### src/rtl/ifetch_pkg.sv
// ifetch_pkg: widths, constants and the fetch-buffer entry type shared by the fetch stage
package ifetch_pkg;
    localparam int XLEN = 32;
    localparam int INST_W = 32;
    localparam int PC_STEP = 4;
    localparam logic [XLEN-1:0] DEFAULT_RESET_PC = 32'h0000_0000;
    typedef struct packed {
        logic [XLEN-1:0]   pc;
        logic [INST_W-1:0] inst;
    } fetch_entry_t;
endpackage

### src/rtl/ifetch_fifo.sv
// ifetch_fifo: DEPTH-entry circular FIFO with flush, used for fetched words and pending PCs
// Ports: clock/reset (async active-low), push/push_data, pop, flush (wins over push/pop),
//        head (oldest entry), count, empty, full.
module ifetch_fifo
    import ifetch_pkg::*;
#(
    parameter int DEPTH = 2,
    parameter type T = fetch_entry_t
) (
    input  logic                         clock,
    input  logic                         reset,
    input  logic                         push,
    input  logic                         pop,
    input  logic                         flush,
    input  T                             push_data,
    output T                             head,
    output logic [$clog2(DEPTH+1)-1:0]   count,
    output logic                         empty,
    output logic                         full
);
    localparam int CW = $clog2(DEPTH + 1);
    localparam int PW = DEPTH > 1 ? $clog2(DEPTH) : 1;

    T mem [DEPTH];
    logic [PW-1:0] wr_ptr, rd_ptr;

    function automatic logic [PW-1:0] nxt(input logic [PW-1:0] p);
        return p == PW'(DEPTH - 1) ? '0 : p + PW'(1);
    endfunction

    always_ff @(posedge clock)
        if (push && !flush) mem[wr_ptr] <= push_data;

    always_ff @(posedge clock or negedge reset) begin
        if (!reset) begin
            wr_ptr <= '0;
            rd_ptr <= '0;
            count  <= '0;
        end else if (flush) begin
            wr_ptr <= '0;
            rd_ptr <= '0;
            count  <= '0;
        end else begin
            if (push) wr_ptr <= nxt(wr_ptr);
            if (pop) rd_ptr <= nxt(rd_ptr);
            count <= count + CW'(push) - CW'(pop);
        end
    end

    assign head  = mem[rd_ptr];
    assign empty = count == '0;
    assign full  = count == CW'(DEPTH);
endmodule

### src/rtl/ifetch.sv
// ifetch: instruction fetch stage that sequences the PC, issues in-order imem reads and buffers results for decode
// Ports: clock, reset (async active-low); io_pc in / io_pc_next out to the pc register;
//        io_imem_req_* request channel, io_imem_resp_* response channel (in order, no backpressure);
//        io_redirect_* redirect from later stages; io_inst_* valid/ready output to decode.
module ifetch
    import ifetch_pkg::*;
#(
    parameter int DEPTH = 2,
    parameter logic [XLEN-1:0] RESET_PC = DEFAULT_RESET_PC
) (
    input  logic              clock,
    input  logic              reset,
    input  logic [XLEN-1:0]   io_pc,
    output logic [XLEN-1:0]   io_pc_next,
    output logic              io_imem_req_valid,
    input  logic              io_imem_req_ready,
    output logic [XLEN-1:0]   io_imem_req_addr,
    input  logic              io_imem_resp_valid,
    input  logic [INST_W-1:0] io_imem_resp_data,
    input  logic              io_redirect_valid,
    input  logic [XLEN-1:0]   io_redirect_target,
    output logic              io_inst_valid,
    input  logic              io_inst_ready,
    output logic [INST_W-1:0] io_inst_data,
    output logic [XLEN-1:0]   io_inst_pc
);
    localparam int CW = $clog2(DEPTH + 1);

    fetch_entry_t    resp_entry, buf_head;
    logic [XLEN-1:0] pend_pc, target;
    logic [CW-1:0]   buf_count, outstanding, drop;
    logic [CW:0]     in_use;
    logic            buf_empty, buf_full, pend_empty, pend_full;
    logic            req_fire, resp_take, buf_push, buf_pop;

    assign target = io_redirect_target & ~XLEN'(3);
    assign io_imem_req_addr = {io_pc[XLEN-1:2], 2'b00};
    // The pending queue's occupancy is the in-flight request count.
    assign in_use = {1'b0, outstanding} + {1'b0, buf_count};
    // Credit is judged on registered occupancy only, so a same-cycle pop frees nothing.
    assign io_imem_req_valid = reset && !io_redirect_valid && !pend_full && in_use < (CW+1)'(DEPTH);
    assign req_fire = io_imem_req_valid && io_imem_req_ready;
    assign io_pc_next = !reset ? RESET_PC
                      : io_redirect_valid ? target
                      : req_fire ? io_pc + XLEN'(PC_STEP)
                      : io_pc;

    // Responses with nothing in flight (e.g. issued before reset) are ignored.
    assign resp_take  = io_imem_resp_valid && !pend_empty;
    assign buf_push   = resp_take && drop == '0 && !io_redirect_valid && !buf_full;
    assign resp_entry = '{pc: pend_pc, inst: io_imem_resp_data};

    assign io_inst_valid = !buf_empty && !io_redirect_valid;
    assign buf_pop       = io_inst_valid && io_inst_ready;
    assign io_inst_data  = buf_head.inst;
    assign io_inst_pc    = buf_head.pc;

    // On redirect every request still unanswered after this cycle must be discarded.
    always_ff @(posedge clock or negedge reset) begin
        if (!reset) drop <= '0;
        else if (io_redirect_valid) drop <= outstanding - CW'(resp_take);
        else if (resp_take && drop != '0) drop <= drop - CW'(1);
    end

    ifetch_fifo #(.DEPTH(DEPTH)) u_buf (
        .clock(clock),
        .reset(reset),
        .push(buf_push),
        .pop(buf_pop),
        .flush(io_redirect_valid),
        .push_data(resp_entry),
        .head(buf_head),
        .count(buf_count),
        .empty(buf_empty),
        .full(buf_full)
    );

    ifetch_fifo #(.DEPTH(DEPTH), .T(logic [XLEN-1:0])) u_pend (
        .clock(clock),
        .reset(reset),
        .push(req_fire),
        .pop(resp_take),
        .flush(1'b0),
        .push_data(io_imem_req_addr),
        .head(pend_pc),
        .count(outstanding),
        .empty(pend_empty),
        .full(pend_full)
    );
endmodule

### config.mk
export PLATFORM = asap7
export DESIGN_NAME = ifetch
export DESIGN_NICKNAME = d
export VERILOG_FILES = /design/src/rtl/ifetch_pkg.sv /design/src/rtl/ifetch_fifo.sv /design/src/rtl/ifetch.sv
export SDC_FILE = /design/constraint.sdc
export NUM_CORES = 1
export LEC_CHECK = 0
export BUFFER_PORTS_ARGS = -buffer_cell BUFx2_ASAP7_75t_R
export CORE_MARGIN = 1
export CORE_UTILIZATION = 35
export CORNER = BC
export DETAILED_ROUTE_END_ITERATION = 7
export PLACE_DENSITY_LB_ADDON = 0.05
export RECOVER_POWER = 50
export SYNTH_ARGS = -nofsm -noshare
export SYNTH_HDL_FRONTEND = slang
export SYNTH_HIERARCHICAL = 1
export SYNTH_MINIMUM_KEEP_SIZE = 0
export SYNTH_SLANG_ARGS = --single-unit
### constraint.sdc
# times in ps, capacitances in fF
create_clock -name clock -period 215 [get_ports clock]
set_input_delay 32.25 -clock clock [delete_from_list [all_inputs] [get_ports clock]]
set_output_delay 32.25 -clock clock [all_outputs]
set_load 5 [all_outputs]
==> results of run 1 <==
==> metal layers <==
| metal | vias up | track usage |
|---|---|---|
| M1 | 4930 | - |
| M2 | 6361 | 0.2215 |
| M3 | 473 | 0.1746 |
| M4 | 103 | 0.03690 |
| M5 | 0 | 0.01770 |
| M6 | 0 | 0 |
| M7 | - | 0 |
==> state kept, by name (all words and copies together), names as in the netlist, 2 cells and up <==
name,cells
drop,2
u_pend/count,2
u_buf/count,2
u_pend/mem,64
u_buf/mem,128
==> power breakdown <==
group	total (mW)	internal [mW]	switching [mW]
sequential	2.91	2.35	0.553
clock	1.40	0.858	0.546
combinational	4.00	2.37	1.63
==> stage by stage <==
step / util / hold slack, ps / setup WS (ps) / power [mW] / std cells
3_3_place_gp: 0.4140 / 44.31 / -32.55 / 6.048 / 1640
2_1_floorplan: - / 15.35 / -18.25 / 5.416 / 1241
3_5_place_dp: 0.4140 / 44.35 / -32.16 / 6.055 / 1640
6_report: 0.5125 / 5.584 / -103.5 / 8.311 / 1885
4_1_cts: 0.4970 / 0.9664 / -105.0 / 8.124 / 1873
5_1_grt: 0.5125 / 0.7541 / -114.4 / 8.572 / 1885
==> cells by family (layout without fill, tap and decap cells) <==
kind of cell,count (synthesis),in the layout,share of synthesized area
compound gates,345,345,0.2206
xor+xnor,31,31,0.03293
buf+inv,230,716,0.1103
flops,202,202,0.3869
other cells,4,19,0.001132
simple gates,414,418,0.2481
==> worst max-delay path, cell delays in order, from the launching register on <==
cell         delay [ps]
DFFASRHQNx1          51
INVx2                12
NAND2x2              13
AND5x2               42
BUFx6f               19
AND3x1               19
XOR2x2               24
OA21x2               16
BUFx6f               14
==> final timing paths <==
check | from | to | slack, ps | cells after the start
worst max-delay path | u_pend/count[0] | io_pc_next[18] | -103 | 8
worst min-delay path | io_pc[25] | u_pend/mem[1][25] | 6 | 4
worst max register to register | u_pend/count[0] | u_pend/mem[0][25] | -46 | 10
worst min register to register | u_buf/mem[1][25] | u_buf/mem[1][25] | 45 | 2
max in group asynchronous | reset | drop[1] | 179 | 5
min in group asynchronous | reset | u_buf/count[0] | 17 | 5
==> Yosys cell counts, drive strengths merged, types with 10 or more instances <==
| master | n |
|---|---|
| OA21 | 131 |
| XOR2 | 16 |
| AND3 | 23 |
| BUF | 108 |
| AO21 | 196 |
| NOR2 | 129 |
| OR3 | 13 |
| DFFASRHQN | 10 |
| AND5 | 18 |
| XNOR2 | 15 |
| INV | 122 |
| NAND2 | 105 |
| DFFHQN | 192 |
| AND2 | 86 |
| AND4 | 29 |
==> area by class of cell <==
class,count,area (um2)
sequential,202,59.78
multi-input combinational,794,86.36
timing repair buffer,547,58.90
fill,2334,212.4
tap,154,4.491
clock buffer,47,7.363
inverter,122,5.511
tie,19,0.8311
==> timing repair <==
action | in CTS | in global routing
hold buffers | 134 | 0
hold endpoints to repair | 131 | 0
resized for setup | 417 | 109
setup endpoints to repair | 243 | 293
cloned | 31 | 7
setup buffers | 21 | 9
pin swaps | 52 | 29
==> results.toml, run 1 <==
[run_status]
status = "finished with violations"
violations = "setup timing"

[floorplan]
rows = 77
design.die.area_um2 = 529.5
fp.dieH_um = 23.01
start_util = 0.3547
core_um2 = 435.6
die_x_um = 23.01
ioPinCount = 232

[clock_tree]
path_clk_slew_ps = 12
cts_tree = "built"
clock_latency_ps = 74
cts-htree-levels = 1
cts.sinks = 202
root_buffer = "BUFx4"
clock_path_buffers = 3
cts_buffers = 26

[placement]
placed_cell_area_um2 = 180.4
io_buffer_count = 227
post-dp-hpwl_um = 2731
gp_congestion = 0.5400

[logic_synthesis]
synth_top_cell_by_area = "DFFHQNx1"
synth_area_per_cell_um2 = 0.1260
syn_inst = 1226
yosys-top-cells-area = "DFFHQNx1 (36%), OA21x2 (8.7%), NOR2x1 (7.3%)"
async_flop_share = 0.04950
synth-seq-cells = 202
synth_cell_type_count = 41
yosysWarnings = 34
yosysTopAreaCellShare = 0.3624
ys_seq_area_frac = 0.3869
synth_area_um2 = 154.5
synthFlopType = "DFFHQNx1"

[drt]
highest_layer = "M5"
wl_m4_um = 354
ant_nets = 0
wl_m2_um = 1833
vias = 11867
route.m3.wl_um = 1861
first_pass_iters = 4
wl_um = 4143
via_per_inst = 6.295
drc = 0
wire_per_inst_um = 2.198
drtIter0Drc = 188

[finish]
nets = 1814
syn_to_final_growth_pct = 44.48
final_cell_mix = "BUFx2 (292), DFFHQNx1 (192), OA21x2 (131), BUFx6f (127), INVx1 (114)"
final_layout_size_suffix_gt1_frac = 0.6285
final_common_cell = "BUFx2"
antenna_cells = 0
fin_area_um2 = 223.2

[sta]
fin_tns_setup_ps = -8825
postLayoutSetupSlackWorst_ps = -103.5
clock_skew_ps = 6.451
tightest_slew_ps = 91.48
rsz0062_at_grt = "yes"
post-route-period-util = 1.481
min_period_ps = 318.5
slew_headroom = 0.7141
fmax_mhz = 3140
slew_violations = 0
finalSetupViolations = 286
hold_viol = 0

[power]
p_leak_nw = 173.4
power_density_nw_per_um2 = 37230
vdd_drop_max_mv = 12.26

[critical_path]
crit_fanout = 7
startpoint_type = "flop"
required_ps = 183
worstPathArrival_ps = 286
endpoint_kind = "primary output"
path_class = "reg -> out"

[grt]
grt-ovfl-total = 0
grt_pass1_wl_um = 6253
grt_pass1_vias = 11314
grt_max_degree = 65
grt_use_total = 0.09198

[job]
cap_violations = 0

[min_path]
min_path_type = "in -> reg"
Power figures use the tool's default switching activity.
==> run 2, diff against run 1 <==
--- a/config.mk
+++ b/config.mk
@@ -5,13 +5,16 @@
 export SDC_FILE = /design/constraint.sdc
 export NUM_CORES = 1
 export LEC_CHECK = 0
+export ABC_AREA = 1
 export BUFFER_PORTS_ARGS = -buffer_cell BUFx2_ASAP7_75t_R
 export CORE_MARGIN = 1
 export CORE_UTILIZATION = 35
 export CORNER = BC
 export DETAILED_ROUTE_END_ITERATION = 7
+export GPL_TIMING_DRIVEN = 0
 export PLACE_DENSITY_LB_ADDON = 0.05
 export RECOVER_POWER = 50
+export SETUP_SLACK_MARGIN = 20.0
 export SYNTH_ARGS = -nofsm -noshare
 export SYNTH_HDL_FRONTEND = slang
 export SYNTH_HIERARCHICAL = 1
==> results.toml, run 2 <==
[finish]
fin_util = 0.4900
final_cell_mix = "BUFx2 (303), OA21x2 (198), DFFHQNx1 (192), NAND2x1 (149), INVx1 (133)"
syn_to_final_growth_pct = 38.26
largest_register = "u_buf/mem"
fillCellCount = 2523
fin_area_um2 = 224.1
nets = 1861
final_layout_size_suffix_gt1_frac = 0.5351
largest_register_ffs = 128
final_common_cell = "BUFx2"
biggestRegsByFlops = "u_buf/mem (128), u_pend/mem (64)"
antenna_cells = 0

[clock_tree]
clock_latency_ps = 62
cts_buffers = 13
path_clk_slew_ps = 13
cts_tree = "built"
cts-htree-levels = 1
cts.sinks = 202
clock_path_buffers = 3
root_buffer = "BUFx8"

[drt]
drc = 0
wl_m4_um = 259
route.m3.wl_um = 2028
vias = 11966
wire_per_inst_um = 2.199
wl_um = 4227
via_per_inst = 6.226
drtIter0Drc = 120
wl_m2_um = 1848
ant_nets = 0
first_pass_iters = 2

[critical_path]
endpoint_kind = "primary output"
worstPathArrival_ps = 268
worstReg2RegStart = "u_pend/count[0]"
startpoint_type = "flop"
worst_r2r_path_depth = 15
rr_endpoint = "u_pend/mem[0][23]"
path_class = "reg -> out"
required_ps = 183
r2r_setup_slack_ps = -54
crit_fanout = 5

[placement]
placed_cell_area_um2 = 192.4
gp_congestion = 0.5368
io_buffer_count = 227
place_ws_ps = -70.85
post-dp-hpwl_um = 3004

[run_status]
status = "finished with violations"
violations = "setup timing"

[power]
p_int_mw = 4.324
switchingPower_mw = 2.312
p_clk_frac = 0.163
power.total_mw = 6.636
combPwrFrac = 0.454
power_density_nw_per_um2 = 29620
power.share.sequential = 0.383
vdd_drop_max_mv = 13.41
switching_share = 0.3484
p_leak_nw = 182.2

[sta]
fmax_mhz = 3333
whs_ps = 2.829
tightest_slew_ps = 63.20
rsz0062_at_grt = "yes"
post-route-period-util = 1.396
hold_viol = 0
finalSetupViolations = 289
slew_violations = 0
clock_skew_ps = 6.004
postLayoutSetupSlackWorst_ps = -85.04
slew_headroom = 0.8025
min_period_ps = 300.0

[logic_synthesis]
synth_comb_area_leader = "simple AND/OR/NAND/NOR gates"
synth.most_common_cell = "NAND2x1"
yosys-top-cells-area = "DFFHQNx1 (35%), NAND2x1 (14%), OA21x2 (12%)"
yosys.area_share.simple = 0.2668
synth_cell_type_count = 31
async_flop_share = 0.04950
synth_area_um2 = 162.1
yosysTopAreaCellShare = 0.3455
synth_area_per_cell_um2 = 0.1225
synth_compound_area_frac = 0.2391
ys_top_cells_by_count = "NAND2x1 (264), OA21x2 (198), DFFHQNx1 (192)"
yosysWarnings = 34
synth_top_cell_by_area = "DFFHQNx1"
synthFlopType = "DFFHQNx1"
syn_inst = 1323
ys_seq_area_frac = 0.3689
synth-xor-area-share = 0.01646
synth-seq-cells = 202
synth_fa_ha_area_frac = 0

[floorplan]
ioPinCount = 232
core_um2 = 457.3
rows = 79
die_x_um = 23.52
design.die.area_um2 = 553.0
fp.dieH_um = 23.52
start_util = 0.3544

[min_path]
min_path_type = "in -> async"

[grt]
m2_usage = 0.2133
grt_use_total = 0.09040
grt_busiest_layer = "M2"
m4_usage = 0.02482
grt-ovfl-total = 0
use_m3 = 0.1866
grt_pass1_wl_um = 6385
grt_pass1_vias = 11522
grt_max_degree = 23

[job]
cap_violations = 0
## run 2: cell types whose count changed after synthesis, sizes merged, moves of 12 or more
| cell | before | now |
|---|---|---|
| AND2 | 86 | 13 |
| AND3 | 23 | 10 |
| AND4 | 29 | 0 |
| AND5 | 18 | 0 |
| AO21 | 196 | 101 |
| AOI21 | 2 | 47 |
| INV | 122 | 149 |
| NAND2 | 105 | 268 |
| NAND3 | 2 | 16 |
| NOR2 | 129 | 148 |
| OA21 | 131 | 198 |
| OAI21 | 1 | 35 |
| OR3 | 13 | 0 |
| XNOR2 | 15 | 3 |
## run 2: power by group through the flow
stage	combinational (mW)	clock, mW	sequential (mW)
6_report	3.01	1.08	2.54
3_5_place_dp	2.73	0	2.60
5_1_grt	3.15	1.14	2.57
4_1_cts	3.01	1.10	2.55
2_1_floorplan	2.20	0	2.57
3_3_place_gp	2.72	0	2.60
## run 2: timing repair
| item | CTS | global route |
|---|---|---|
| cloned | 27 | 7 |
| setup endpoints to repair | 295 | 298 |
| pin swaps | 12 | 10 |
| hold buffers | 98 | 1 |
| setup buffers | 36 | 10 |
| gates resized for setup | 259 | 30 |
| endpoints found under the hold margin | 137 | 1 |
## run 2: stage by stage
step / TNS [ps] / std cells
2_1_floorplan: -5211 / 1338
3_3_place_gp: -13173 / 1723
3_5_place_dp: -13193 / 1723
4_1_cts: -11592 / 1904
5_1_grt: -13816 / 1922
6_report: -11638 / 1922
## run 2: area by class of cell
type | count | area (um2) | share of cell area
multi-input combinational | 860 | 94.11 | 0.4200
sequential | 202 | 59.78 | 0.2668
tap | 158 | 4.607 | 0.02056
clock buffer | 19 | 4.534 | 0.02024
inverter | 149 | 6.838 | 0.03052
clock inverter | 1 | 0.07290 | 0.0003254
tie | 19 | 0.8311 | 0.003709
timing repair buffer | 405 | 37.95 | 0.1694
buffer | 109 | 15.34 | 0.06845
## run 2: how the worst max path moves through the flow
stage	from	end	slack, ps	cells past startpoint
after floorplan	u_pend/count[0]	u_pend/mem[0][0]	-47	13
after global placement	u_pend/count[0]	u_pend/mem[1][25]	-69	12
after detailed placement	reset	u_pend/mem[1][25]	-71	12
after CTS	u_pend/count[0]	io_pc_next[26]	-91	12
after global routing	u_pend/count[0]	io_pc_next[24]	-97	12
final	u_pend/count[0]	io_pc_next[26]	-85	12
## run 2: kinds of logic after synthesis
family	after synthesis
other cells	4
compound gates	382
simple gates	461
xor+xnor	16
buf+inv	258
flops	202
## run 2: layer usage
layer | up-vias | part of all wire
M2 | 6517 | 0.44
M4 | 95 | 0.061
M7 | - | 0
M6 | 0 | 0
M3 | 403 | 0.48
M1 | 4951 | -
M5 | 0 | 0.021
## run 2: worst max-delay path, stage by stage (launching register included)
cell and delay (ps):
DFFASRHQNx1 47, INVx2 11, NOR2x1 13, NOR2x2 13, NAND2x2 12, NOR3x2 15, BUFx6f 18, BUFx12f 14
NAND3x2 16, INVx2 6, NAND2x1 8, AOI21x1 8, BUFx3 18
==> run 3, diff against run 2 <==
--- a/config.mk
+++ b/config.mk
@@ -12,7 +12,7 @@
 export CORNER = BC
 export DETAILED_ROUTE_END_ITERATION = 7
 export GPL_TIMING_DRIVEN = 0
-export PLACE_DENSITY_LB_ADDON = 0.05
+export PLACE_DENSITY = 0.59
 export RECOVER_POWER = 50
 export SETUP_SLACK_MARGIN = 20.0
 export SYNTH_ARGS = -nofsm -noshare
==> results.toml, run 3 (synthesis gave the netlist of run 2 again) <==
[floorplan]
ioPinCount = 232
start_util = 0.3544
fp.dieH_um = 23.52
design.die.area_um2 = 553.0
rows = 79
core_um2 = 457.3
die_x_um = 23.52

[run_status]
status = "finished with violations"
violations = "setup timing"

[drt]
vias = 12162
ant_nets = 0
via_per_inst = 6.263
drtIter0Drc = 121
drc = 0
wl_um = 4206
first_pass_iters = 4
wire_per_inst_um = 2.166

[sta]
fmax_mhz = 3303
finalSetupViolations = 292
slew_violations = 0
hold_viol = 0
rsz0062_at_grt = "yes"
slew_headroom = 0.8227
post-route-period-util = 1.408
postLayoutSetupSlackWorst_ps = -87.76
min_period_ps = 302.8
tightest_slew_ps = 56.74
clock_skew_ps = 5.761

[placement]
place_ws_ps = -72.41
gp_congestion = 0.5327
io_buffer_count = 227
placed_cell_area_um2 = 192.4
post-dp-hpwl_um = 2923

[critical_path]
startpoint_type = "flop"
r2r_setup_slack_ps = -67
rr_endpoint = "u_pend/mem[0][13]"
path_class = "reg -> out"
crit_fanout = 7
worstPathArrival_ps = 271
worstReg2RegStart = "u_pend/count[0]"
endpoint_kind = "primary output"
required_ps = 183
worst_r2r_path_depth = 16

[finish]
antenna_cells = 0
largest_register_ffs = 128
final_layout_size_suffix_gt1_frac = 0.5544
multiInputGateArea_um2 = 95.69
syn_to_final_growth_pct = 42.10
final_common_cell = "BUFx2"
largest_register = "u_buf/mem"
biggestRegsByFlops = "u_buf/mem (128), u_pend/mem (64)"
fillCellCount = 2401
ff_latch_area_um2 = 59.78
final_cell_mix = "BUFx2 (290), OA21x2 (198), DFFHQNx1 (192), NAND2x1 (146), INVx1 (134)"
nets = 1880
fin_area_um2 = 230.3
fin_util = 0.5036

[clock_tree]
clock_path_buffers = 3
cts_tree = "built"
cts_buffers = 13
root_buffer = "BUFx8"
cts-htree-levels = 1
path_clk_slew_ps = 14
cts.sinks = 202
clock_latency_ps = 61

[grt]
grt_pass1_wl_um = 6316
grt_busiest_layer = "M2"
grt-ovfl-total = 0
use_m3 = 0.1847
grt_use_total = 0.08849
grt_pass1_vias = 11837
m4_usage = 0.02468
grt_max_degree = 25
m2_usage = 0.2065

[min_path]
min_path_type = "in -> async"

[job]
cap_violations = 0

[power]
vdd_drop_max_mv = 16.34
power_density_nw_per_um2 = 29320
p_leak_nw = 192.9
-- run 3: changes by cell type in the layout (fill, tap and decap cells not counted), moves of 2 or more --
| cell | delta |
|---|---|
| BUFx3 | +17 |
| BUFx2 | -13 |
| NAND2x2 | +3 |
| BUFx12f | +15 |
| NAND2x1 | -3 |
| NOR2x2 | +23 |
| INVx2 | -2 |
| NOR2x1 | -23 |
-- run 3: worst max-delay path by stage --
stage / from / end / slack [ps]
detailed placement: reset / u_pend/mem[1][25] / -72
floorplan: u_pend/count[0] / u_pend/mem[0][0] / -47
finish: u_pend/count[0] / io_pc_next[2] / -88
global placement: reset / u_pend/mem[1][26] / -70
CTS: u_pend/count[0] / io_pc_next[28] / -92
global route: u_pend/count[0] / io_pc_next[2] / -99
-- run 3: layout make-up --
cell class / instances / share of cell area
Tap cell: 158 / 0.02001
Buffer: 109 / 0.06939
Sequential cell: 202 / 0.2596
Clock inverter: 3 / 0.002026
Clock buffer: 18 / 0.01887
Inverter: 149 / 0.02988
Timing Repair Buffer: 424 / 0.1811
Multi-Input combinational cell: 860 / 0.4155
Tie cell: 19 / 0.003609
-- run 3: power breakdown --
part           total (mW)  switching (mW)  internal (mW)  leakage (nW)
clock network        1.07           0.513          0.561          4.40
logic                3.12            1.47           1.65           162
registers            2.56           0.387           2.17          26.2
total                6.75            2.37           4.38           193
-- run 3: repair_timing --
| item | 4_1_cts | 5_1_grt |
|---|---|---|
| pin swaps | 11 | 21 |
| resized for setup | 271 | 125 |
| hold buffers | 95 | 3 |
| setup buffers | 39 | 19 |
| endpoints found under the setup margin | 295 | 298 |
| hold endpoints to repair | 137 | 4 |
| cloned | 31 | 11 |
-- run 3: per-layer routing --
layer | wire length (um) | vias to the layer above
M1 | - | 4990
M2 | 1765 | 6634
M3 | 2074 | 444
M4 | 282 | 94
M5 | 84 | 0
M6 | 0 | 0
M7 | 0 | -
-- run 3: per-stage QoR --
stage          cells  power, mW  TNS [ps]  hold slack (ps)
2_1_floorplan   1338      4.770     -5211            15.35
3_3_place_gp    1723      5.307    -12921            36.19
3_5_place_dp    1723      5.323    -13180            36.22
4_1_cts         1909      6.669    -11740          0.04084
5_1_grt         1942      6.965    -14575           0.1076
6_report        1942      6.752    -12165           0.8826
-- run 3: critical path: stages (launching register included) --
cell and delay (ps):
DFFASRHQNx1 47, INVx2 13, NOR2x2 11, NOR2x2 11, NAND2x2 11, NOR3x2 22
BUFx12f 23, BUFx6f 14, XOR2x2 23, OA21x2 17, BUFx6f 14
